===== src/rtl/lc3_fetch_pkg.sv =====
// Shared types and constants for the LC3 instruction-fetch stage.
// Latency: n/a (types only).
// Backpressure: n/a (types only).
package lc3_fetch_pkg;

    // IDLE: nothing outstanding; REQ: request outstanding and its word is kept;
    // SQUASH: request outstanding but its word is thrown away (redirect pending).
    typedef enum logic [1:0] {
        IDLE   = 2'd0,
        REQ    = 2'd1,
        SQUASH = 2'd2
    } fetch_state_e;

    typedef struct packed {
        logic [15:0] instr;
        logic [15:0] npc;
    } fetch_entry_t;

    localparam logic [15:0] LC3_RESET_PC = 16'h3000;

endpackage


===== src/rtl/lc3_fetch_buf.sv =====
// Fetch buffer: small FIFO of {instr, npc} entries between fetch and decode.
// Latency: a pushed entry is visible at head_o the cycle after the push.
// Backpressure: caller must not push when full (credit-checked upstream); flush wins over push/pop.
//
// Ports: clk_i/rst_i (async active-high), push_i/entry_i write, pop_i read,
//        flush_i empties the buffer, head_o oldest entry, count_o occupancy.
module lc3_fetch_buf
    import lc3_fetch_pkg::*;
#(
    parameter int DEPTH = 2
) (
    input  logic                     clk_i,
    input  logic                     rst_i,
    input  logic                     push_i,
    input  fetch_entry_t             entry_i,
    input  logic                     pop_i,
    input  logic                     flush_i,
    output fetch_entry_t             head_o,
    output logic [$clog2(DEPTH):0]   count_o
);

    localparam int PW = $clog2(DEPTH);
    localparam int CW = PW + 1;

    fetch_entry_t         mem_q [DEPTH];
    logic [PW-1:0]        wr_ptr_q;
    logic [PW-1:0]        rd_ptr_q;
    logic [CW-1:0]        count_q;
    logic                 do_push;
    logic                 do_pop;

    // Guards keep the pointers consistent even if a caller misbehaves.
    assign do_push = push_i & ~flush_i & (count_q != CW'(DEPTH));
    assign do_pop  = pop_i  & ~flush_i & (count_q != '0);

    always_ff @(posedge clk_i or posedge rst_i) begin
        if (rst_i) begin
            wr_ptr_q <= '0;
            rd_ptr_q <= '0;
            count_q  <= '0;
        end else if (flush_i) begin
            wr_ptr_q <= '0;
            rd_ptr_q <= '0;
            count_q  <= '0;
        end else begin
            if (do_push) begin
                wr_ptr_q <= wr_ptr_q + 1'b1;
            end
            if (do_pop) begin
                rd_ptr_q <= rd_ptr_q + 1'b1;
            end
            count_q <= count_q + CW'(do_push) - CW'(do_pop);
        end
    end

    // Storage needs no reset: the head is only consumed when count is non-zero.
    always_ff @(posedge clk_i) begin
        if (do_push) begin
            mem_q[wr_ptr_q] <= entry_i;
        end
    end

    assign head_o  = mem_q[rd_ptr_q];
    assign count_o = count_q;

endmodule


===== src/rtl/lc3_fetch.sv =====
// LC3 fetch stage: issues PC/instrmem_rd, captures instr_dout, buffers words toward decode.
// Latency: request one cycle after issue; word at fd_* one cycle after memory completion.
// Backpressure: new requests issue only while a buffer slot will be free; fd_valid/fd_ready handshake to decode.
//
// Ports: clock/reset (async active-high); enable_fetch gates issue; br_taken/taddr redirect;
//        PC/instrmem_rd/instr_dout/complete_instr memory side; fd_valid/fd_ready/fd_instr/fd_npc decode side.
module lc3_fetch
    import lc3_fetch_pkg::*;
#(
    parameter logic [15:0] RESET_PC  = LC3_RESET_PC,
    parameter int          BUF_DEPTH = 2
) (
    input  logic        clock,
    input  logic        reset,
    input  logic        enable_fetch,
    input  logic        br_taken,
    input  logic [15:0] taddr,
    output logic [15:0] PC,
    output logic        instrmem_rd,
    input  logic [15:0] instr_dout,
    input  logic        complete_instr,
    output logic        fd_valid,
    input  logic        fd_ready,
    output logic [15:0] fd_instr,
    output logic [15:0] fd_npc
);

    localparam int CW = $clog2(BUF_DEPTH) + 1;

    fetch_state_e  state_q, state_d;
    logic [15:0]   pc_q, pc_d;
    logic [15:0]   pend_q, pend_d;
    logic          rd_q, rd_d;

    logic [CW-1:0] count;
    logic [CW-1:0] occ_after;
    fetch_entry_t  head;
    fetch_entry_t  push_entry;
    logic          complete;
    logic          push;
    logic          pop;
    logic          issue_ok;

    assign complete = rd_q & complete_instr;
    assign fd_valid = (count != '0);
    assign pop      = fd_valid & fd_ready;
    // Only a kept completion with no redirect in the same cycle lands in the buffer.
    assign push     = (state_q == REQ) & complete & ~br_taken;

    // Occupancy after this edge; a new request needs a slot that will still be free
    // when its word returns, so count the push and pop happening right now.
    assign occ_after = count + CW'(push) - CW'(pop);
    assign issue_ok  = enable_fetch & ~br_taken & (occ_after < CW'(BUF_DEPTH));

    assign push_entry = '{instr: instr_dout, npc: pc_q + 16'd1};

    lc3_fetch_buf #(
        .DEPTH (BUF_DEPTH)
    ) u_buf (
        .clk_i   (clock),
        .rst_i   (reset),
        .push_i  (push),
        .entry_i (push_entry),
        .pop_i   (pop),
        .flush_i (br_taken),
        .head_o  (head),
        .count_o (count)
    );

    always_comb begin
        state_d = state_q;
        pc_d    = pc_q;
        pend_d  = pend_q;
        rd_d    = rd_q;
        case (state_q)
            IDLE: begin
                if (br_taken) begin
                    pc_d = taddr;
                end else if (issue_ok) begin
                    state_d = REQ;
                    rd_d    = 1'b1;
                end
            end
            REQ: begin
                if (complete) begin
                    if (br_taken) begin
                        pc_d    = taddr;
                        state_d = IDLE;
                        rd_d    = 1'b0;
                    end else begin
                        pc_d = pc_q + 16'd1;
                        if (issue_ok) begin
                            state_d = REQ;
                            rd_d    = 1'b1;
                        end else begin
                            state_d = IDLE;
                            rd_d    = 1'b0;
                        end
                    end
                end else if (br_taken) begin
                    // Memory forbids changing PC mid-request: remember the target, hold the request.
                    pend_d  = taddr;
                    state_d = SQUASH;
                end
            end
            SQUASH: begin
                if (complete) begin
                    // A redirect on the completing edge is the newest target.
                    pc_d    = br_taken ? taddr : pend_q;
                    state_d = IDLE;
                    rd_d    = 1'b0;
                end else if (br_taken) begin
                    pend_d = taddr;
                end
            end
            default: begin
                state_d = IDLE;
                rd_d    = 1'b0;
            end
        endcase
    end

    always_ff @(posedge clock or posedge reset) begin
        if (reset) begin
            state_q <= IDLE;
            pc_q    <= RESET_PC;
            pend_q  <= RESET_PC;
            rd_q    <= 1'b0;
        end else begin
            state_q <= state_d;
            pc_q    <= pc_d;
            pend_q  <= pend_d;
            rd_q    <= rd_d;
        end
    end

    assign PC          = pc_q;
    assign instrmem_rd = rd_q;
    assign fd_instr    = fd_valid ? head.instr : 16'h0000;
    assign fd_npc      = fd_valid ? head.npc   : 16'h0000;

endmodule


===== config.mk =====
export PLATFORM = asap7
export DESIGN_NAME = lc3_fetch
export DESIGN_NICKNAME = d
export VERILOG_FILES = /design/src/rtl/lc3_fetch_pkg.sv /design/src/rtl/lc3_fetch_buf.sv /design/src/rtl/lc3_fetch.sv
export SDC_FILE = /design/constraint.sdc
export NUM_CORES = 1
export LEC_CHECK = 0
export BUFFER_PORTS_ARGS = -buffer_cell BUFx2_ASAP7_75t_R
export CORE_MARGIN = 1
export CORE_UTILIZATION = 29
export CORNER = BC
export CTS_CLUSTER_SIZE = 8
export DETAILED_ROUTE_END_ITERATION = 10
export REMOVE_ABC_BUFFERS = 1
export SYNTH_ARGS = -nofsm -noshare
export SYNTH_HDL_FRONTEND = slang
export SYNTH_HIERARCHICAL = 1
export SYNTH_MINIMUM_KEEP_SIZE = 0
export SYNTH_SLANG_ARGS = --single-unit

===== constraint.sdc =====
# times in ps, capacitances in fF
create_clock -name clock -period 240 [get_ports clock]
set_input_delay 24 -clock clock [delete_from_list [all_inputs] [get_ports clock]]
set_output_delay 24 -clock clock [all_outputs]
set_load 1 [all_outputs]

===== asap7_excerpts/config.mk =====
# From asap7/config.mk (excerpt)
# The design's config.mk overrides what is set with ?=.
export DONT_USE_CELLS          = *x1p*_ASAP7* *xp*_ASAP7*
export DONT_USE_CELLS          += SDF* ICG*
export IO_PLACER_H             ?= M4
export IO_PLACER_V             ?= M5
export PLACE_DENSITY ?= 0.60
export MIN_ROUTING_LAYER       ?= M2
export MIN_CLK_ROUTING_LAYER   ?= M4
export MAX_ROUTING_LAYER       ?= M7

===== asap7_excerpts/tech.lef =====
# From asap7/lef/asap7_tech_1x_201209.lef (excerpt)
LAYER M1
  TYPE ROUTING ;
  DIRECTION VERTICAL ;
  PITCH 0.036 ;
  WIDTH 0.018 ;
END M1
LAYER M2
  TYPE ROUTING ;
  DIRECTION HORIZONTAL ;
  WIDTH 0.018 ;
  PITCH 0.045 0.036 ;
END M2
LAYER M3
  TYPE ROUTING ;
  DIRECTION VERTICAL ;
  PITCH 0.036 ;
  WIDTH 0.018 ;
END M3
LAYER M4
  TYPE ROUTING ;
  DIRECTION HORIZONTAL ;
  PITCH 0.048 ;
  WIDTH 0.024 ;
END M4
LAYER M5
  TYPE ROUTING ;
  DIRECTION VERTICAL ;
  PITCH 0.048 ;
  WIDTH 0.024 ;
END M5
LAYER M6
  TYPE ROUTING ;
  DIRECTION HORIZONTAL ;
  PITCH 0.064 ;
  WIDTH 0.032 ;
END M6
LAYER M7
  TYPE ROUTING ;
  DIRECTION VERTICAL ;
  PITCH 0.064 ;
  WIDTH 0.032 ;
  TYPE ROUTING ;
  DIRECTION VERTICAL ;
END M7
# From asap7/lef/asap7sc7p5t_28_R_1x_220121a.lef (excerpt)
SITE asap7sc7p5t
  CLASS CORE ;
  SIZE 0.054 BY 0.270 ;
END asap7sc7p5t

===== asap7_excerpts/setRC.tcl =====
# From asap7/setRC.tcl (excerpt)
# kohm/um and fF/um, for estimates until the routed wires are extracted.
set_layer_rc -layer M2 -resistance 4.62311E-02 -capacitance 1.84542E-01
set_layer_rc -layer M3 -resistance 3.63251E-02 -capacitance 1.53955E-01
set_layer_rc -layer M4 -resistance 2.03083E-02 -capacitance 1.89434E-01
set_layer_rc -layer M5 -resistance 1.93005E-02 -capacitance 1.71593E-01
set_layer_rc -layer M6 -resistance 1.18619E-02 -capacitance 1.76146E-01
set_layer_rc -layer M7 -resistance 1.25311E-02 -capacitance 1.47030E-01
set_wire_rc -signal -resistance 3.23151E-02 -capacitance 1.73323E-01
set_wire_rc -clock -resistance 5.13971E-02 -capacitance 1.44549E-01

===== asap7_excerpts/cells.lib =====
/* An excerpt, not the whole library; the values are those that the flow read. It holds, for a
   selection of cell families, the type with the most instances after synthesis of the first run.
   Some cells of the worst setup path after synthesis of the first run are included. Delay tables
   are given for some arcs of that path. The other tables are samples, cut to their first index
   points. Units and nominal conditions, the same in each file, are given once. Everything else is
   left out. */
/* asap7/lib/NLDM/asap7sc7p5t_INVBUF_RVT_FF_nldm_220122.lib.gz */
library (asap7sc7p5t_INVBUF_RVT_FF_nldm_211120) {
  delay_model : table_lookup;
  capacitive_load_unit (1,ff);
  leakage_power_unit : "1pW";
  time_unit : "1ps";
  voltage_unit : "1V";
  nom_temperature : 0;
  nom_voltage : 0.77;
  operating_conditions (PVT_0P77V_0C) {
    process : 1;
    temperature : 0;
    voltage : 0.77;
  }
  cell (INVx1_ASAP7_75t_R) {
    area : 0.04374;
    leakage_power () {
      value : 32.6162;
    }
    pin (Y) {
      direction : output;
      function : "!A";
    }
    pin (A) {
      direction : input;
      capacitance : 0.683716;
    }
  }
}
/* asap7/lib/NLDM/asap7sc7p5t_SIMPLE_RVT_FF_nldm_211120.lib.gz */
library (asap7sc7p5t_SIMPLE_RVT_FF_nldm_250407) {
  lu_table_template (delay_template_7x7) {
    variable_1 : input_net_transition;
    variable_2 : total_output_net_capacitance;
  }
  power_lut_template (power_template_7x7) {
    variable_1 : input_transition_time;
    variable_2 : total_output_net_capacitance;
  }
  cell (AND3x1_ASAP7_75t_R) {
    area : 0.08748;
    cell_leakage_power : 64.4823;
    leakage_power () {
      value : 64.4823;
    }
    pin (Y) {
      direction : output;
      function : "(A * B * C)";
      internal_power () {
        related_pin : "C";
        rise_power (power_template_7x7) {
          index_1 ("5, 10, 20");
          index_2 ("0.72, 1.44");
          values ( \
            "0.362125, 0.371959", \
            "0.351447, 0.361175", \
            "0.34154, 0.347904" \
          );
        }
      }
    }
    pin (A) {
      direction : input;
      capacitance : 0.653322;
    }
    pin (B) {
      direction : input;
      capacitance : 0.612447;
    }
    pin (C) {
      direction : input;
      capacitance : 0.645417;
    }
  }
  cell (OR5x1_ASAP7_75t_R) {
    area : 0.11664;
    pin (Y) {
      direction : output;
      function : "(A) + (B) + (C) + (D) + (E)";
      timing () {
        related_pin : "A";
        timing_sense : positive_unate;
        timing_type : combinational;
        cell_fall (delay_template_7x7) {
          index_1 ("5, 10, 20, 40, 80, 160, 320");
          index_2 ("0.72, 1.44, 2.88, 5.76, 11.52, 23.04, 46.08");
          values ( \
            "24.8194, 27.9999, 33.1568, 41.6579, 56.3827, 83.6684, 137.092", \
            "25.8202, 29.002, 34.1527, 42.6577, 57.3906, 84.6676, 138.089", \
            "28.3299, 31.511, 36.6507, 45.1517, 59.8698, 87.1713, 140.596", \
            "33.325, 36.5633, 41.723, 50.2192, 64.9971, 92.2677, 145.692", \
            "40.8286, 43.9722, 49.1674, 57.8134, 72.8704, 100.342, 153.745", \
            "52.126, 55.4229, 60.6812, 69.2225, 84.1494, 111.89, 165.642", \
            "69.5679, 73.1669, 78.7508, 87.554, 102.501, 129.991, 183.79" \
          );
        }
      }
    }
    pin (A) {
      direction : input;
      capacitance : 0.56734;
    }
    pin (B) {
      direction : input;
      capacitance : 0.522478;
    }
    pin (C) {
      direction : input;
      capacitance : 0.520474;
    }
    pin (D) {
      direction : input;
      capacitance : 0.52088;
    }
    pin (E) {
      direction : input;
      capacitance : 0.561649;
    }
  }
  cell (XNOR2x2_ASAP7_75t_R) {
    area : 0.16038;
    pin (Y) {
      direction : output;
      function : "(A * B) + (!A * !B)";
      timing () {
        related_pin : "B";
        timing_sense : non_unate;
        timing_type : combinational;
        cell_rise (delay_template_7x7) {
          index_1 ("5, 10, 20, 40, 80, 160, 320");
          index_2 ("1.44, 2.88, 5.76, 11.52, 23.04, 46.08, 92.16");
          values ( \
            "20.2804, 22.5535, 26.6155, 34.3538, 49.5949, 79.9903, 140.713", \
            "21.748, 24.0141, 28.081, 35.8203, 51.0566, 81.4498, 142.173", \
            "24.3823, 26.647, 30.717, 38.4573, 53.7024, 84.1071, 144.818", \
            "27.984, 30.251, 34.3231, 42.0639, 57.2969, 87.6904, 148.423", \
            "33.1852, 35.4639, 39.5367, 47.2814, 62.5536, 92.9038, 153.617", \
            "40.6356, 42.9341, 47.0218, 54.7773, 70.0252, 100.459, 161.107", \
            "51.6216, 53.9281, 58.0407, 65.8239, 81.1063, 111.496, 172.279" \
          );
        }
      }
    }
    pin (A) {
      direction : input;
      capacitance : 1.08224;
    }
    pin (B) {
      direction : input;
      capacitance : 1.01434;
    }
  }
}
/* asap7/lib/NLDM/asap7sc7p5t_SEQ_RVT_FF_nldm_220123.lib */
library (asap7sc7p5t_SEQ_RVT_FF_nldm_220123) {
  lu_table_template (delay_template_7x7) {
    variable_1 : input_net_transition;
    variable_2 : total_output_net_capacitance;
  }
  power_lut_template (passive_power_template_7x1) {
    variable_1 : input_transition_time;
  }
  cell (DFFASRHQNx1_ASAP7_75t_R) {
    area : 0.37908;
    pin (QN) {
      direction : output;
      function : "IQN";
      timing () {
        related_pin : "CLK";
        timing_sense : non_unate;
        timing_type : rising_edge;
        cell_fall (delay_template_7x7) {
          index_1 ("5, 10, 20, 40, 80, 160, 320");
          index_2 ("0.72, 1.44, 2.88, 5.76, 11.52, 23.04, 46.08");
          values ( \
            "36.5224, 40.4407, 46.7566, 56.3899, 71.9257, 99.6584, 153.253", \
            "38.0546, 41.9779, 48.2945, 57.9249, 73.4601, 101.169, 154.744", \
            "40.8568, 44.7739, 51.0991, 60.73, 76.2625, 103.966, 157.508", \
            "45.0069, 48.9207, 55.2367, 64.8754, 80.4174, 108.155, 161.747", \
            "50.5199, 54.4289, 60.7485, 70.3828, 85.9414, 113.695, 167.257", \
            "57.7569, 61.6462, 67.9493, 77.5765, 93.1119, 120.851, 174.49", \
            "66.8251, 70.6945, 76.9778, 86.5942, 102.135, 129.85, 183.41" \
          );
        }
      }
    }
    pin (CLK) {
      direction : input;
      capacitance : 0.503152;
    }
    pin (D) {
      direction : input;
      capacitance : 0.623429;
    }
    pin (RESETN) {
      direction : input;
      capacitance : 0.802909;
    }
    pin (SETN) {
      direction : input;
      capacitance : 1.16446;
    }
    ff (IQN,IQNN) {
      clear : "!SETN";
      clocked_on : "CLK";
      next_state : "!D";
      preset : "!RESETN";
    }
  }
  cell (DFFHQNx1_ASAP7_75t_R) {
    area : 0.2916;
    leakage_power () {
      value : 150.698;
    }
    pin (QN) {
      direction : output;
      function : "IQN";
    }
    pin (CLK) {
      direction : input;
      capacitance : 0.52201;
      internal_power () {
        when : "(!D * !QN)";
        fall_power (passive_power_template_7x1) {
          index_1 ("5, 10, 20");
          values ( \
            "0.729938, 0.724046, 0.718802" \
          );
        }
      }
    }
    pin (D) {
      direction : input;
      capacitance : 0.62135;
    }
    ff (IQN,IQNN) {
      clocked_on : "CLK";
      next_state : "!D";
    }
  }
}

# The excerpt's cells in the synthesized netlist of the first run

Cells by type:

| cell                          | count | total area (µm²) |
|---|---|---|
| INVx1                         | 106   | 4.636 |
| AND3x1                        | 71    | 6.211 |
| DFFHQNx1                      | 64    | 18.662 |
| DFFASRHQNx1                   | 39    | 14.784 |
| XNOR2x2                       | 12    | 1.925 |
| OR5x1                         | 1     | 0.117 |
| types not in the excerpt (33) | 391   | 39.439 |
| all cells                     | 684   | 85.774 |

# Slew, load and delay along the worst setup path after synthesis of the first run

No wires, ideal clock.

Kind: register to register
Clock arrival at the launching flip-flop: 0.0 ps

Arcs:

| cell        | timing arc | transitions  | input slew (ps) | load capacitance (fF) | cell delay (ps) |
|---|---|---|---|---|---|
| DFFASRHQNx1 | CLK -> QN  | rise -> fall | 0.0             | 5.94                  | 55.3 |
| OR5x1       | A -> Y     | fall -> fall | 41.3            | 3.27                  | 43.1 |
| OR4x2       | C -> Y     | fall -> fall | 24.8            | 3.98                  | 39.9 |
| OR3x1       | C -> Y     | fall -> fall | 19.0            | 2.57                  | 28.1 |
| XNOR2x2     | B -> Y     | fall -> rise | 17.9            | 1.22                  | 23.5 |
| AND3x1      | B -> Y     | rise -> rise | 8.4             | 0.63                  | 17.1 |
| AO21x2      | B -> Y     | rise -> rise | 8.7             | 0.62                  | 11.7 |

Data arrival time: 218.7 ps
Required time: 225.0 ps
Path slack: 6.3 ps

==> results_dict.tcl, run 1 <==
set metrics [dict create \
    setup_viol 0 \
    cts_buffers 9 \
    fill_cells 1483 \
    rsz0062_at_grt "yes" \
    critical_path_buf_inv_count 2 \
    m3_usage_pct 12.08 \
    cts_sinks 103 \
    drt_iter0_markers 184 \
    dp_hpwl_um 1306 \
    cts_tree "built" \
    yosysSeqAreaShare_pct 38.99 \
    critPathCaptureType "output port" \
    finalCritPeriodShare_pct 96.83 \
    die_x_um 19.20 \
    clkTransAtPathRegs_ps 25 \
    area_growth_pct 19.82 \
    routed_wl_um 1826 \
    grt_usage_pct 6.080 \
    ant_nets 0 \
    die_height_um 19.20 \
    gp_congestion 0.5448 \
    hp-class "in -> reg" \
    vias 6276 \
    status "finished clean" \
    cts_buffer_depth 2 \
    critPathSlowestCell "DFFASRHQNx1" \
    ys.flop_type "DFFHQNx1" \
    drv_slew 0 \
    start_util_pct 29.37 \
    mostFrequentLayoutCell "BUFx2" \
    critPathKind "reg -> out" \
    rows 63 \
    clockRootBuffer "BUFx4" \
    power.density_nw_per_um2 28800 \
    critPathTopFamily "flip-flops" \
    yosysWarnings 33 \
    critPathRequiredTime_ps 216 \
    hold_viol_final 0 \
    grt-busiest-layer "M2" \
    netlist_area_um2 85.77 \
    critical_path.cell_chain "BUFx10, NAND2x1, OA21x2, AND2x2, BUFx2" \
    grt_pass1_wl_um 2860 \
    drc 0 \
    finalNonFillerCells 994 \
    reg2regPathDepth 6 \
    n_antenna_cell 0 \
    cellLeakagePower_nw 61.00 \
    m2_usage_pct 14.32 \
    reg2reg_slack_ps 24 \
    synth_cell_types 39 \
    use_m4_pct 2.199 \
    grt_max_degree 66 \
    die-area_um2 368.6 \
    drtPass1Iterations 5 \
    ys_async_sr_fraction_pct 37.86 \
    max_cap_violations 0 \
    vdd_drop_max_uv 6762 \
    avgSynthCellArea_um2 0.1254 \
    worstHoldPathCells 3 \
    cp.arrival_ps 208 \
    fin_tns_setup_ps 0 \
    tightest_slew_ps 118.6 \
    overflow 0 \
    fmax_ghz 4.303 \
    insertion_delay_ps 51 \
    drive_gt1_share_pct 45.97 \
    final_cell_mix "BUFx2 (139), INVx1 (106), AND3x1 (71), DFFHQNx1 (64)" \
    crit_path_start_kind "flip-flop" \
    max_slew_margin_pct 62.95 \
    worst-path-stages 5 \
    critical_path_peak_fanout 65 \
    synth-seq-cells 103 \
    port_buffers 87 \
    first_global_vias 5718 \
    hold-worst-slack_ps 2.198 \
    wl_per_cell_um 1.837 \
    dpl.cell_count 924 \
    min_period_ps 232.4 \
    htree_levels 3 \
    cpPeakStageDelay_ps 45 \
    vias_per_cell 6.314 \
    nets 901 \
    core_um2 292.1 \
    skew_ps 3.992 \
    postSynthCellCount 684 \
    pin_count 88 \
]
==> report_power, final <==
part	switching (W)	leakage, nW	total [W]	internal (W)
registers	0.000173	15.0	0.00119	0.00102
logic	0.000631	44.8	0.00140	0.000768
clock network	0.000238	1.28	0.000369	0.000131
==> final cells by class <==
| cell class | count | area (um^2) | share of cell area, % |
|---|---|---|---|
| repair buffers | 176 | 13.73 | 13.36 |
| clock inverters | 5 | 0.7144 | 0.6951 |
| inverters | 108 | 4.782 | 4.653 |
| clock buffers | 11 | 1.166 | 1.135 |
| tie cells | 39 | 1.706 | 1.660 |
| well taps | 126 | 3.674 | 3.575 |
| multi-input cells | 426 | 43.55 | 42.38 |
| flip-flops and latches | 103 | 33.45 | 32.54 |
==> cells in the mapped netlist (2+ instances only) <==
cell type | count | area, um^2
AND2x2 | 46 | 4.024
AND3x1 | 71 | 6.211
AND4x1 | 2 | 0.2041
AO21x1 | 16 | 1.400
AO21x2 | 59 | 6.022
AO221x1 | 7 | 1.021
AO222x2 | 3 | 0.5249
AO22x1 | 5 | 0.6561
AO32x1 | 2 | 0.2333
AOI21x1 | 6 | 0.6998
AOI221x1 | 2 | 0.4082
AOI22x1 | 2 | 0.2916
BUFx2 | 30 | 2.187
BUFx3 | 7 | 0.6124
BUFx6f | 8 | 1.166
DFFASRHQNx1 | 39 | 14.78
DFFHQNx1 | 64 | 18.66
INVx1 | 106 | 4.636
NAND2x1 | 60 | 5.249
NOR2x1 | 11 | 0.9623
OA211x2 | 7 | 0.8165
OA21x2 | 59 | 6.022
OA222x2 | 3 | 0.5249
OA22x2 | 6 | 0.8748
OA31x2 | 2 | 0.4374
OAI21x1 | 6 | 0.6998
OAI22x1 | 8 | 1.166
OR2x2 | 3 | 0.2624
OR3x1 | 19 | 1.662
OR4x1 | 2 | 0.2041
TIEHIx1 | 2 | 0.08748
XNOR2x2 | 12 | 1.925
XOR2x2 | 3 | 0.4811
==> kinds of logic (layout without fill, tap and decap cells) <==
| logic type | Yosys count | count (layout) | share of synthesized area, % |
|---|---|---|---|
| AND/OR/NAND/NOR | 218 | 218 | 22.49 |
| AO/OA/AOI/OAI | 193 | 193 | 25.41 |
| buffers and inverters | 153 | 300 | 10.20 |
| flip-flops | 103 | 103 | 38.99 |
| XOR/XNOR | 15 | 15 | 2.805 |
| other | 2 | 39 | 0.1020 |
==> through the flow <==
stage,instance area [um^2],util [%],total power (W),setup slack [ps]
floorplan,83.43,-,0.002313,-174.1
global placement,96.74,33.12,0.002597,23.06
detailed placement,96.74,33.12,0.002600,22.42
CTS,102.5,35.08,0.002974,1.190
global route,102.8,35.19,0.003073,-0.09152
finish,102.8,35.19,0.002960,7.605
==> state kept, by name, indices dropped and copies added (netlist names) <==
signal / count
u_buf/mem_q: 64
state_q: 2
PC: 16
u_buf/wr_ptr_q: 1
pend_q: 16
u_buf/rd_ptr_q: 1
instrmem_rd: 1
u_buf/count_o: 2
==> layer usage <==
layer	wire (um)	vias to the layer above
M5	37	0
M1	-	2589
M6	0	0
M3	864	252
M4	150	42
M2	773	3393
M7	0	-
==> final timing paths <==
path	start	end
min in group asynchronous	reset	u_buf/count_o[0]$_DFF_PP0_
setup reg to reg	PC[4]$_DFFE_PP0P_	u_buf/mem_q[1][12]$_DFFE_PP_
setup / recovery	u_buf/rd_ptr_q$_DFFE_PP0P_	fd_instr[10]
max in group asynchronous	reset	instrmem_rd$_DFFE_PP0P_
hold / removal	br_taken	u_buf/count_o[0]$_DFF_PP0_
hold reg to reg	PC[12]$_DFFE_PP1P_	PC[12]$_DFFE_PP1P_
==> repair_timing <==
action                     in CTS  in global routing
setup buffers                   1                  2
setup endpoints to repair      32                 32
pin swaps                       0                  0
hold endpoints to repair       55                  0
resized for setup               1                  5
hold buffers                   51                  0
==> tightest hold or removal path, stage by stage <==
cell and delay [ps]:
BUFx2 11, BUFx3 21, NOR2x1 12
Note: power is estimated with default switching activity, not from simulation.
==> inputs of run 2 (changes only) <==
- CTS_BUF_LIST: default -> BUFx8_ASAP7_75t_R BUFx16f_ASAP7_75t_R
==> results_dict.tcl, run 2 (synthesis results as in run 1) <==
set metrics [dict create \
    fmax_ghz 4.377 \
    max_slew_margin_pct 63.38 \
    grt_usage_pct 6.043 \
    hold_viol_final 0 \
    vias 6104 \
    port_buffers 87 \
    die-area_um2 368.6 \
    dp_hpwl_um 1306 \
    mostFrequentLayoutCell "INVx1" \
    hold-worst-slack_ps 3.960 \
    finalCritPeriodShare_pct 95.19 \
    critPathKind "reg -> out" \
    wl_per_cell_um 1.891 \
    clkTransAtPathRegs_ps 16 \
    cpPeakStageDelay_ps 43 \
    overflow 0 \
    skew_ps 3.269 \
    pre_cts_ws_ps 22.42 \
    grt_max_degree 66 \
    cts_buffers 9 \
    drc 0 \
    clockRootBuffer "BUFx8" \
    insertion_delay_ps 44 \
    cts_sinks 103 \
    crit_path_start_kind "flip-flop" \
    finalNonFillerCells 961 \
    final_cell_mix "INVx1 (107), BUFx2 (105), AND3x1 (71), DFFHQNx1 (64), NAND2x1 (60)" \
    vias_per_cell 6.352 \
    critPathTopFamily "buffers and inverters" \
    pin_count 88 \
    critPathCaptureType "output port" \
    worst_slack_ps 11.55 \
    largest_register_ffs 64 \
    first_global_vias 5576 \
    core_um2 292.1 \
    vdd_drop_max_uv 5557 \
    rows 63 \
    critical_path.cell_chain "BUFx6f, NAND2x1, OA21x2, AND2x2, BUFx2" \
    start_util_pct 29.37 \
    grt_pass1_wl_um 2823 \
    fill_cells 1471 \
    status "finished clean" \
    cp.arrival_ps 204 \
    total_power_w 0.003032 \
    dpl.cell_count 924 \
    critPathSlowestCell "DFFASRHQNx1" \
    drt_iter0_markers 164 \
    hp-class "in -> reg" \
    post-route-util_pct 34.53 \
    critical_path_peak_fanout 65 \
    setup_viol 0 \
    min_period_ps 228.4 \
    largest_register "u_buf/mem_q" \
    area_growth_pct 17.58 \
    ant_nets 0 \
    htree_levels 3 \
    cellLeakagePower_nw 59.92 \
    tightest_slew_ps 117.2 \
    die_x_um 19.20 \
    critPathRequiredTime_ps 216 \
    power.density_nw_per_um2 30060 \
    drive_gt1_share_pct 43.59 \
    gp_congestion 0.5448 \
    n_antenna_cell 0 \
    cts_tree "built" \
    nets 868 \
    cts_buffer_depth 2 \
    max_cap_violations 0 \
    critical_path_buf_inv_count 2 \
    routed_wl_um 1817 \
    drtPass1Iterations 6 \
    drv_slew 0 \
    die_height_um 19.20 \
    rsz0062_at_grt "no" \
]
-- run 2: repair_timing --
action                     in CTS  in global routing
setup endpoints to repair       0                 32
hold buffers                   18                  0
gates resized for setup         0                  1
setup buffers                   0                  3
hold endpoints to repair       20                  0
-- run 2: power by group --
group          total (W)  leakage [nW]  internal (W)  switching (W)
sequential       0.00120          15.0       0.00102       0.000172
clock           0.000451          1.94      0.000206       0.000245
combinational    0.00139          43.0      0.000758       0.000628
-- run 2: layout make-up --
type	count	area, um^2	area share [%]
Tie cell	39	1.706	1.691
Sequential cell	103	33.45	33.16
Clock inverter	6	0.7582	0.7518
Timing Repair Buffer	143	11.24	11.15
Clock buffer	10	1.750	1.735
Tap cell	126	3.674	3.643
Multi-Input combinational cell	426	43.49	43.13
Inverter	108	4.782	4.742
-- run 2: final timing paths --
check,start,endpoint,slack (ps),cells past startpoint
max,u_buf/rd_ptr_q$_DFFE_PP0P_,fd_instr[12],12,5
min,instr_dout[10],u_buf/mem_q[0][26]$_DFFE_PP_,4,3
max reg2reg,PC[3]$_DFFE_PP0P_,u_buf/mem_q[1][12]$_DFFE_PP_,25,6
min reg2reg,PC[12]$_DFFE_PP1P_,PC[12]$_DFFE_PP1P_,47,1
max in group asynchronous,reset,instrmem_rd$_DFFE_PP0P_,153,4
min in group asynchronous,reset,u_buf/count_o[0]$_DFF_PP0_,6,4
-- run 2: layer usage --
layer,share of wire [%],wire length [um],track usage [%]
M7,0,0,0
M2,43,777,14.24
M4,8.1,147,2.167
M6,0,0,0
M3,47,851,11.85
M5,2.2,40,1.250
-- run 2: per-stage QoR --
step | setup TNS [ps] | instance area [um^2]
6_report | 0 | 100.9
5_1_grt | 0 | 100.9
4_1_cts | 0 | 100.6
3_5_place_dp | 0 | 96.74
3_3_place_gp | 0 | 96.74
2_1_floorplan | -13347 | 83.43
-- run 2: worst reg2reg max path, stage delays in order, from the launching register on --
cell and delay [ps]:
DFFASRHQNx1 43, OR5x1 40, OR4x2 40, OR3x1 30
XNOR2x2 24, AND3x1 17, AO21x2 12
